<file path="src/rtl/fd_pipe_reg.sv">
// Fetch PC select, F predicted-PC register and F->D pipeline register for the Y86-64 pipeline.
// Optional build macro FD_PERF_CNT_EN adds saturating stall/bubble counters on D.
module fd_pipe_reg #(
    parameter logic [63:0] RESET_PC = 64'd0
) (
    input  logic        clk,
    input  logic        rst,
    input  logic [3:0]  f_icode,
    input  logic [3:0]  f_ifun,
    input  logic [3:0]  f_rA,
    input  logic [3:0]  f_rB,
    input  logic [63:0] f_valC,
    input  logic [63:0] f_valP,
    input  logic [2:0]  f_stat,
    input  logic [3:0]  M_icode,
    input  logic        M_Cnd,
    input  logic [63:0] M_valA,
    input  logic [3:0]  W_icode,
    input  logic [63:0] W_valM,
    input  logic        F_stall,
    input  logic        D_stall,
    input  logic        D_bubble,
    output logic [63:0] f_pc,
    output logic [63:0] F_predPC,
    output logic [3:0]  D_icode,
    output logic [3:0]  D_ifun,
    output logic [3:0]  D_rA,
    output logic [3:0]  D_rB,
    output logic [63:0] D_valC,
    output logic [63:0] D_valP,
    output logic [2:0]  D_stat
`ifdef FD_PERF_CNT_EN
    ,
    output logic [31:0] stall_cnt,
    output logic [31:0] bubble_cnt
`endif
);

    localparam int unsigned WORD_W = 64;
    localparam int unsigned CNT_W  = 32;

    localparam logic [3:0] I_NOP    = 4'h1;
    localparam logic [3:0] I_JXX    = 4'h7;
    localparam logic [3:0] I_CALL   = 4'h8;
    localparam logic [3:0] I_RET    = 4'h9;
    localparam logic [3:0] REG_NONE = 4'hF;
    localparam logic [2:0] STAT_AOK = 3'd1;

    logic [WORD_W-1:0] pred_pc;

    // Fetch address: mispredicted jXX recovery beats ret target beats prediction.
    always_comb begin
        f_pc = F_predPC;
        if (M_icode == I_JXX && !M_Cnd) begin
            f_pc = M_valA;
        end else if (W_icode == I_RET) begin
            f_pc = W_valM;
        end
    end

    // Jumps are predicted taken and calls go to their target.
    always_comb begin
        pred_pc = f_valP;
        if (f_icode == I_JXX || f_icode == I_CALL) begin
            pred_pc = f_valC;
        end
    end

    always_ff @(posedge clk) begin
        if (rst) begin
            F_predPC <= RESET_PC;
        end else if (!F_stall) begin
            F_predPC <= pred_pc;
        end
    end

    // Bubble overrides stall so the hazard unit can squash a held instruction.
    always_ff @(posedge clk) begin
        if (rst || D_bubble) begin
            D_icode <= I_NOP;
            D_ifun  <= 4'h0;
            D_rA    <= REG_NONE;
            D_rB    <= REG_NONE;
            D_valC  <= '0;
            D_valP  <= '0;
            D_stat  <= STAT_AOK;
        end else if (!D_stall) begin
            D_icode <= f_icode;
            D_ifun  <= f_ifun;
            D_rA    <= f_rA;
            D_rB    <= f_rB;
            D_valC  <= f_valC;
            D_valP  <= f_valP;
            D_stat  <= f_stat;
        end
    end

`ifdef FD_PERF_CNT_EN
    always_ff @(posedge clk) begin
        if (rst) begin
            stall_cnt  <= '0;
            bubble_cnt <= '0;
        end else begin
            if (D_bubble && bubble_cnt != '1) begin
                bubble_cnt <= bubble_cnt + CNT_W'(1);
            end
            if (D_stall && !D_bubble && stall_cnt != '1) begin
                stall_cnt <= stall_cnt + CNT_W'(1);
            end
        end
    end
`endif

endmodule

</file>
<file path="config.mk">
export PLATFORM = ihp-sg13g2
export DESIGN_NAME = fd_pipe_reg
export DESIGN_NICKNAME = d
export VERILOG_FILES = /design/src/rtl/fd_pipe_reg.sv
export SDC_FILE = /design/constraint.sdc
export NUM_CORES = 1
export LEC_CHECK = 0
export BUFFER_PORTS_ARGS = -buffer_cell sg13g2_buf_2
export CAP_MARGIN = 20
export CELL_PAD_IN_SITES_DETAIL_PLACEMENT = 1
export CELL_PAD_IN_SITES_GLOBAL_PLACEMENT = 1
export CORE_MARGIN = 20
export CORE_UTILIZATION = 35
export DETAILED_ROUTE_END_ITERATION = 16
export PLACE_DENSITY_LB_ADDON = 0.1
export SLEW_MARGIN = 0
export SYNTH_ARGS = -nofsm -noshare
export SYNTH_HDL_FRONTEND = slang
export SYNTH_SLANG_ARGS = --single-unit
</file>
<file path="constraint.sdc">
create_clock -name clk -period 0.8 [get_ports clk]
set_input_delay 0.04 -clock clk [delete_from_list [all_inputs] [get_ports clk]]
set_output_delay 0.04 -clock clk [all_outputs]
set_load 0.01 [all_outputs]
</file>
==> impl_metrics.yaml, run 1 <==
routing:
  antenna_left: 0
  wire_per_inst_microns: 32.1
  routed_wirelength_mm: 73.5
  dr.pass1.iters: 4
  vias: 11700
  route.detailed.drc: 0
  vias_per_cell: 5.11
  drt_iter0_drc: 551
layout:
  n_fill_cell: 4145
  multi_input_area_sq_um: 10100
  final_core_util_pct: 55.0
  n_antenna_cell: 0
  layout-drive-gt1-share_pct: 37.9
  fin_area_sq_um: 34700
  final_cells: 2290
  final_cell_mix: "597 x buf_2, 211 x tiehi, 208 x dfrbpq_1"
  num-nets-final: 2579
  register_area_sq_um: 10300
  syn2layout_area_growth_pct: 54.2
  final_common_cell: "buf_2"
worst_setup_path:
  rr_endpoint: "F_predPC[43]$_SDFFE_PP0N_"
  rr_startpoint: "F_predPC[43]$_SDFFE_PP0N_"
  slowest_stage: "mux2_1"
  cp-start-kind: "input pin"
  rr_worst_depth: 2
  cp_cell_sequence: "buf_16 -> nand2_2 -> nor3_2 -> buf_8 -> buf_8 -> buf_16 -> buf_8 -> mux2_1 -> mux2_1 -> buf_2"
  rrSetupSlack_ps: 240
  worst_path_most_repeated_cell: "buf_8"
  crit_type: "in2out"
  worst_setup_path_end_kind: "output pin"
  crit_path_max_incr_delay_ps: 160
  path_max_fanout: 7
  cp.arrival_ps: 980
  required_ps: 760
global_route:
  grt_max_degree: 9
  grt_pass1_wl_mm: 104
  antenna_found_initial: 0
  grt_overflow: 0
  first_global_vias: 13100
  grt_util_all_layers_pct: 10.6
timing:
  layout_setup_ws_ps: -223
  rsz0062_at_grt: "true"
  fin_crit_ps: 1020
  timing.fmax_mhz: 978
  setup_viol: 64
  slew_headroom_pct: 92.7
  slew_violations: 0
  skew_ps: 0
  report.final.hold_viol_count: 0
  period_share_pct: 128
  worstMarginPinSlew_ps: 184
  drv_fanout: 0
  fin_setup_tns_ps: -10700
power:
  ir_drop_uv: 13800
  p_per_area_nw_per_um2: 810
  leakage_nw: 1860
worst_hold_path:
  worstHoldPathCells: 4
  hold_class: "in2reg"
  holdCritStartpoint: "f_icode[0]"
  hold_end: "D_icode[0]$_SDFFE_PP1N_"
clock_tree:
  clock_latency_ps: 300
  htreeDepth: 2
  cts_tree: "built"
  cts_made_buffers: 32
  cts.sinks: 211
  cts-root-buf: "buf_8"
  clockBufferDepth: 3
  clk_pin_slew_ps: 30
floorplan:
  die_h_microns: 294
  die-area_sq_um: 86200
  rows: 66
  nWellTaps: 0
  core-area_sq_um: 63100
  die_width_microns: 294
  initial_core_util_pct: 35.7
  io_pins: 564
synth:
  avgSynthCellArea_sq_um: 18.4
  yosys_warnings: 1
  syn_area_sq_um: 22500
  synthDistinctLibCells: 24
  ys_ff_latch: 211
  yosysSeqAreaShare_pct: 45.9
  synthCells: 1221
status:
  status: "finished with violations"
  violations: "negative setup slack"
placement:
  gp_congestion: 0.605
  dp_hpwl_mm: 58.9
  dp_cells: 2095
  io_buffers: 563
  dpl_cell_area_sq_um: 30100
run:
  drv_cap: 0
[Yosys cell counts]
cell type	instances	share of area (%)
nor2_1	66	2.1
mux2_1	128	10
buf_16	24	4.8
nand4_1	1	0.048
nand2b_1	147	5.9
buf_2	49	2.0
and2_1	65	2.6
nor4_2	64	6.2
buf_8	13	1.4
inv_1	1	0.024
nor3_2	45	3.3
nand3_1	10	0.40
nor2b_2	3	0.17
or2_1	1	0.040
nand2_1	148	4.8
nor2b_1	64	2.6
buf_1	14	0.45
buf_4	5	0.32
nor3_1	20	0.81
dlygate4sd1_1	3	0.19
dfrbpq_1	211	46
a22oi_1	1	0.048
a21oi_1	137	5.5
tiehi	1	0.032
[layer usage]
layer   vias up  wire length [microns]  track usage (%)
Metal5        -                      0                0
Metal2     5386                  39700             26.1
Metal1     6214                      -                -
Metal4        0                    883           0.0901
Metal3       95                  33000             17.3
[cell families after synthesis]
group,count (synthesis),share of synthesized area [%]
simple gates,634,29.0
flops,211,45.9
compound gates,138,5.57
mux,128,10.3
buf+inv,109,9.17
other cells,1,0.0323
[worst max-delay path by stage]
stage                     startpoint                         to  slack (ps)  cells after the start
final                     W_icode[0]                   f_pc[11]        -220                     10
after floorplan           f_icode[3]  F_predPC[22]$_SDFFE_PP0N_          20                      7
after global routing      M_icode[1]                   f_pc[59]        -300                      9
after CTS                 W_icode[0]                    f_pc[3]        -200                     10
after detailed placement  W_icode[3]                   f_pc[63]        -340                      8
after global placement    W_icode[3]                   f_pc[63]        -320                      8
[cell type report]
class	count	area share (%)
Sequential cell	211	29.8
Inverter	1	0.0157
Tie cell	211	4.41
Clock buffer	34	4.13
Multi-Input combinational cell	900	29.1
Timing Repair Buffer	933	32.5
[metrics by stage]
stage / worst slack [ps] / hold slack [ps] / power [mW]
finish: -223 / 47.2 / 28.1
detailed placement: -343 / 226 / 18.7
floorplan: 24.1 / 152 / 16.9
global route: -296 / 28.6 / 28.9
global placement: -320 / 218 / 18.6
CTS: -201 / 11.0 / 28.2
[flip-flops by register name (all words and copies together) (netlist names)]
register	count
D_icode	4
D_stat	3
D_rB	4
D_ifun	4
D_rA	4
D_valC	64
D_valP	64
F_predPC	64
[timing repair]
item / 4_1_cts / 5_1_grt
pin swaps: 3 / 2
setup endpoints to repair: 64 / 67
hold endpoints to repair: 199 / 0
setup buffers: 4 / 10
gates cloned: 0 / 0
hold buffers: 147 / 0
resized for setup: 42 / 16
[critical path, delay by kind of cell]
kind | cells | cell delay (ps)
simple gates | 2 | 140
buf+inv | 6 | 490
mux | 2 | 300
[power breakdown]
part / switching, mW / internal [mW] / total (mW)
Clock: 3.18 / 5.69 / 8.87
Combinational: 1.82 / 2.38 / 4.21
Sequential: 0.238 / 14.8 / 15.0
Total: 5.24 / 22.8 / 28.1
(Power assumes the default switching activity.)
==> run 2: changes to the inputs <==
==> constraint.sdc (replaced) <==
create_clock -name clk -period 0.8 [get_ports clk]
set_input_delay 0.08 -clock clk [delete_from_list [all_inputs] [get_ports clk]]
set_output_delay 0.08 -clock clk [all_outputs]
set_load 0.01 [all_outputs]
==> impl_metrics.yaml, run 2 (same netlist as run 1, synthesis figures left out) <==
worst_setup_path:
  cp.buffers_inverters: 5
  slowest_stage: "mux2_1"
  crit_path_max_incr_delay_ps: 170
  cp.depth: 9
  critical-path-top-delay-family: "buffers and inverters"
  required_ps: 720
  cp_cell_sequence: "buf_16 -> nand2_2 -> nor3_2 -> buf_2 -> buf_16 -> buf_16 -> mux2_1 -> mux2_1 -> buf_2"
  crit_type: "in2out"
  worst_path_most_repeated_cell: "buf_16"
  cp.arrival_ps: 1010
  worst_setup_path_end_kind: "output pin"
  rr_worst_depth: 3
  path_max_fanout: 8
  cp-start-kind: "input pin"
global_route:
  grt_max_degree: 9
  grt_overflow: 0
  grt-busiest-layer: "Metal2"
  metal4_usage_pct: 0.105
  first_global_vias: 13300
  metal3_usage_pct: 17.1
  global_route.usage.metal2_pct: 27.1
  grt_pass1_wl_mm: 106
  antenna_found_initial: 0
  grt_util_all_layers_pct: 10.8
layout:
  layout-drive-gt1-share_pct: 39.1
  register_area_sq_um: 10400
  final_cell_mix: "594 x buf_2, 211 x tiehi, 199 x dfrbpq_1"
  n_antenna_cell: 0
  multi_input_area_sq_um: 10100
  num-nets-final: 2595
  final_common_cell: "buf_2"
  final_cells: 2306
  syn2layout_area_growth_pct: 56.8
  reg_top3: "D_valC (64), D_valP (64), F_predPC (64)"
  n_fill_cell: 4133
floorplan:
  io_pins: 564
  die_h_microns: 294
  nWellTaps: 0
  rows: 66
  die-area_sq_um: 86200
  die_width_microns: 294
  core-area_sq_um: 63100
  initial_core_util_pct: 35.7
status:
  status: "finished with violations"
  violations: "negative setup slack"
routing:
  drt_iter0_drc: 541
  dr_wl_metal4_microns: 890
  routedLengthmetal2_mm: 40.8
  vias_per_cell: 5.16
  dr_wl_metal3_mm: 32.4
  antenna_left: 0
  vias: 11900
  dr.pass1.iters: 4
  routed_wirelength_mm: 74.1
  wire_per_inst_microns: 32.1
  route.detailed.drc: 0
placement:
  gp_congestion: 0.603
  io_buffers: 563
  dp_hpwl_mm: 59.4
  dp_cells: 2119
  dpl_worst_slack_ps: -488
timing:
  period_share_pct: 137
  slew_headroom_pct: 92.7
  setup_viol: 64
  fin_crit_ps: 1090
  report.final.hold_viol_count: 0
  worstMarginPinSlew_ps: 183
  rsz0062_at_grt: "true"
  fin_setup_tns_ps: -16630
  layout_setup_ws_ps: -295
  timing.fmax_mhz: 914
  skew_ps: 0
  hold-worst-slack_ps: 37.5
  slew_violations: 0
  drv_fanout: 0
worst_hold_path:
  hold_class: "in2reg"
  worstHoldPathCells: 3
clock_tree:
  cts-root-buf: "buf_8"
  cts.sinks: 211
  clockBufferDepth: 3
  cts_made_buffers: 32
  clock_latency_ps: 300
  htreeDepth: 2
  clk_pin_slew_ps: 30
  cts_tree: "built"
power:
  clock_power_share_pct: 31.4
  p_per_area_nw_per_um2: 804
  seqPwrFrac_pct: 53.0
  ir_drop_uv: 22100
  switching_share_pct: 18.8
  internal_power_mw: 23.0
  leakage_nw: 1840
  p_switching_mw: 5.32
  comb_power_share_pct: 15.6
run:
  drv_cap: 0
-- run 2: changes by cell type in the layout (fill, tap and decap cells not counted), sizes merged --
cell / delta
buf: +19
dlygate4sd3: -3
-- run 2: power by group through the flow --
stage / logic, mW / registers (mW) / clock network (mW)
2_1_floorplan: 1.80 / 15.1 / 0
3_3_place_gp: 3.68 / 15.1 / 0
3_5_place_dp: 3.74 / 15.1 / 0
4_1_cts: 4.29 / 15.0 / 9.03
5_1_grt: 4.77 / 15.1 / 9.38
6_report: 4.44 / 15.0 / 8.91
-- run 2: metal layers --
metal | share of wire, % | up-vias
Metal1 | - | 6261
Metal2 | 55 | 5530
Metal3 | 44 | 102
Metal4 | 1.2 | 2
Metal5 | 0.0081 | -
-- run 2: timing repair --
item                                    in CTS  in global routing
hold buffers                               144                  0
resized for setup                           47                 45
pin swaps                                    3                  4
endpoints found under the setup margin      79                102
hold endpoints to repair                   149                  0
setup buffers                                7                  2
-- run 2: layout make-up --
cell class / instances / area share (%)
Timing Repair Buffer: 949 / 33.6
Sequential cell: 211 / 29.4
Multi-Input combinational cell: 900 / 28.6
Tie cell: 211 / 4.34
Clock buffer: 34 / 4.06
Inverter: 1 / 0.0154
-- run 2: worst paths after layout --
kind / from / end / slack, ps
worst max-delay path: W_icode[3] / f_pc[4] / -290
worst max register to register: F_predPC[23]$_SDFFE_PP0N_ / F_predPC[23]$_SDFFE_PP0N_ / 240
worst min-delay path: D_stall / D_valC[4]$_SDFFE_PP0N_ / 40
worst min register to register: D_valC[4]$_SDFFE_PP0N_ / D_valC[4]$_SDFFE_PP0N_ / 290
-- run 2: through the flow --
| step | power, mW | instance area, sq um | utilization (%) |
|---|---|---|---|
| finish | 28.4 | 35300 | 55.9 |
| global route | 29.2 | 35300 | 55.9 |
| CTS | 28.3 | 34800 | 55.2 |
| detailed placement | 18.9 | 30600 | 48.5 |
| global placement | 18.8 | 30600 | 48.5 |
| floorplan | 16.9 | 24000 | - |
-- run 2: worst register-to-register path, stage by stage (launching register included) --
cell      delay (ps)
dfrbpq_2         210
buf_8             90
nor2b_1           40
nor4_2            90
==> run 3: changes to the inputs <==
CELL_PAD_IN_SITES_DETAIL_PLACEMENT = unset   (was 1)
CELL_PAD_IN_SITES_GLOBAL_PLACEMENT = unset   (was 1)
CORE_UTILIZATION = 40   (was 35)
PLACE_DENSITY = 0.7   (was unset)
PLACE_DENSITY_LB_ADDON = unset   (was 0.1)
SETUP_SLACK_MARGIN = 0.15   (was unset)
==> impl_metrics.yaml, run 3 (same netlist as run 1, synthesis figures left out) <==
worst_setup_path:
  required_ps: 720
  worst_setup_path_end_kind: "output pin"
  path_max_fanout: 7
  rr_worst_depth: 4
  crit_type: "in2out"
  cp-start-kind: "input pin"
  cp.arrival_ps: 1020
power:
  switching_share_pct: 19.3
  seqPwrFrac_pct: 51.6
  finalPower_mw: 29.5
  p_switching_mw: 5.67
  leakage_nw: 1490
  internal_power_mw: 23.8
  ir_drop_uv: 12700
  clock_power_share_pct: 30.5
  p_per_area_nw_per_um2: 744
  comb_power_share_pct: 17.9
clock_tree:
  htreeDepth: 2
  cts_tree: "built"
  cts-root-buf: "buf_8"
  clk_pin_slew_ps: 30
  cts.sinks: 211
  cts_made_buffers: 32
  clock_latency_ps: 300
  clockBufferDepth: 3
layout:
  reg_top3: "D_valC (64), D_valP (64), F_predPC (64)"
  final_cells: 2473
  multi_input_area_sq_um: 10200
  final_core_util_pct: 71.4
  n_fill_cell: 2174
  final_common_cell: "buf_2"
  n_antenna_cell: 0
  num-nets-final: 2762
  layout-drive-gt1-share_pct: 42.8
  final_cell_mix: "457 x buf_2, 226 x buf_1, 211 x tiehi, 211 x buf_8"
  register_area_sq_um: 10600
  syn2layout_area_growth_pct: 76.1
timing:
  slew_violations: 0
  layout_setup_ws_ps: -301
  fin_crit_ps: 1100
  drv_fanout: 0
  setup_viol: 65
  period_share_pct: 138
  report.final.hold_viol_count: 0
  worstMarginPinSlew_ps: 178
  slew_headroom_pct: 92.9
  skew_ps: 0
  timing.fmax_mhz: 909
  rsz0062_at_grt: "true"
  fin_setup_tns_ps: -15560
routing:
  routed_wirelength_mm: 81.8
  route.detailed.drc: 0
  antenna_left: 0
  vias: 13800
  dr.pass1.iters: 5
  wire_per_inst_microns: 33.1
  vias_per_cell: 5.60
  drt_iter0_drc: 1038
floorplan:
  die_h_microns: 277
  io_pins: 564
  rows: 62
  core-area_sq_um: 55500
  die_width_microns: 277
  die-area_sq_um: 76800
  nWellTaps: 0
  initial_core_util_pct: 40.6
run:
  drv_cap: 0
placement:
  gp_congestion: 0.615
  dp_cells: 2120
  dpl_worst_slack_ps: -542
  io_buffers: 563
  dp_hpwl_mm: 55.4
global_route:
  grt_pass1_wl_mm: 108
  grt_util_all_layers_pct: 12.3
  antenna_found_initial: 0
  grt_overflow: 0
  grt_max_degree: 9
  first_global_vias: 13300
status:
  violations: "negative setup slack"
  status: "finished with violations"
worst_hold_path:
  worstHoldPathCells: 4
  hold_class: "in2reg"
## run 3: power groups by stage
stage,Combinational [mW],Sequential [mW],Clock (mW)
2_1_floorplan,1.82,15.1,0
3_3_place_gp,3.58,15.1,0
3_5_place_dp,3.66,15.1,0
4_1_cts,4.82,15.1,8.96
5_1_grt,5.55,15.2,9.39
6_report,5.26,15.2,9.00
## run 3: worst max-delay path, cell delays in order
cell and delay, ps:
buf_8 50, nor2b_2 90, nand4_1 160, buf_2 150, buf_16 100, buf_16 80
buf_1 70, mux2_1 140, buf_2 100
## run 3: repair_timing
action                                  4_1_cts  5_1_grt
gates cloned                                  0        0
pin swaps                                    60       32
setup buffers                               125       49
endpoints found under the setup margin      337      339
hold endpoints to repair                    164        0
resized for setup                           266      139
hold buffers                                145        0
## run 3: final cells by class
type | instances | area share, %
clock buffer | 34 | 3.62
inverter | 1 | 0.0137
multi-input combinational | 900 | 25.9
sequential | 211 | 26.7
tie | 211 | 3.87
timing repair buffer | 1116 | 39.9
## run 3: path summary, 6_finish.rpt
check,endpoint,from,slack [ps]
max reg2reg,D_valC[55]$_SDFFE_PP0N_,D_valC[55]$_SDFFE_PP0N_,140
min reg2reg,D_valP[37]$_SDFFE_PP0N_,D_valP[37]$_SDFFE_PP0N_,290
min,D_icode[1]$_SDFFE_PP0N_,f_icode[1],40
max,f_pc[42],M_icode[1],-300
## run 3: metal layers
layer | share of wire (%) | global-route usage [%] | routed length, microns | vias up
Metal3 | 38 | 17.2 | 30900 | 602
Metal2 | 56 | 33.2 | 46100 | 6654
Metal5 | 0.11 | 0 | 88 | -
Metal1 | - | - | - | 6580
Metal4 | 5.8 | 0.554 | 4720 | 8
## run 3: metrics by stage
stage / cell area (sq um) / hold slack, ps
4_1_cts: 37900 / 0.871
6_report: 39600 / 36.4
3_5_place_dp: 30600 / 265
5_1_grt: 39600 / 9.47
3_3_place_gp: 30500 / 259
2_1_floorplan: 24200 / 192
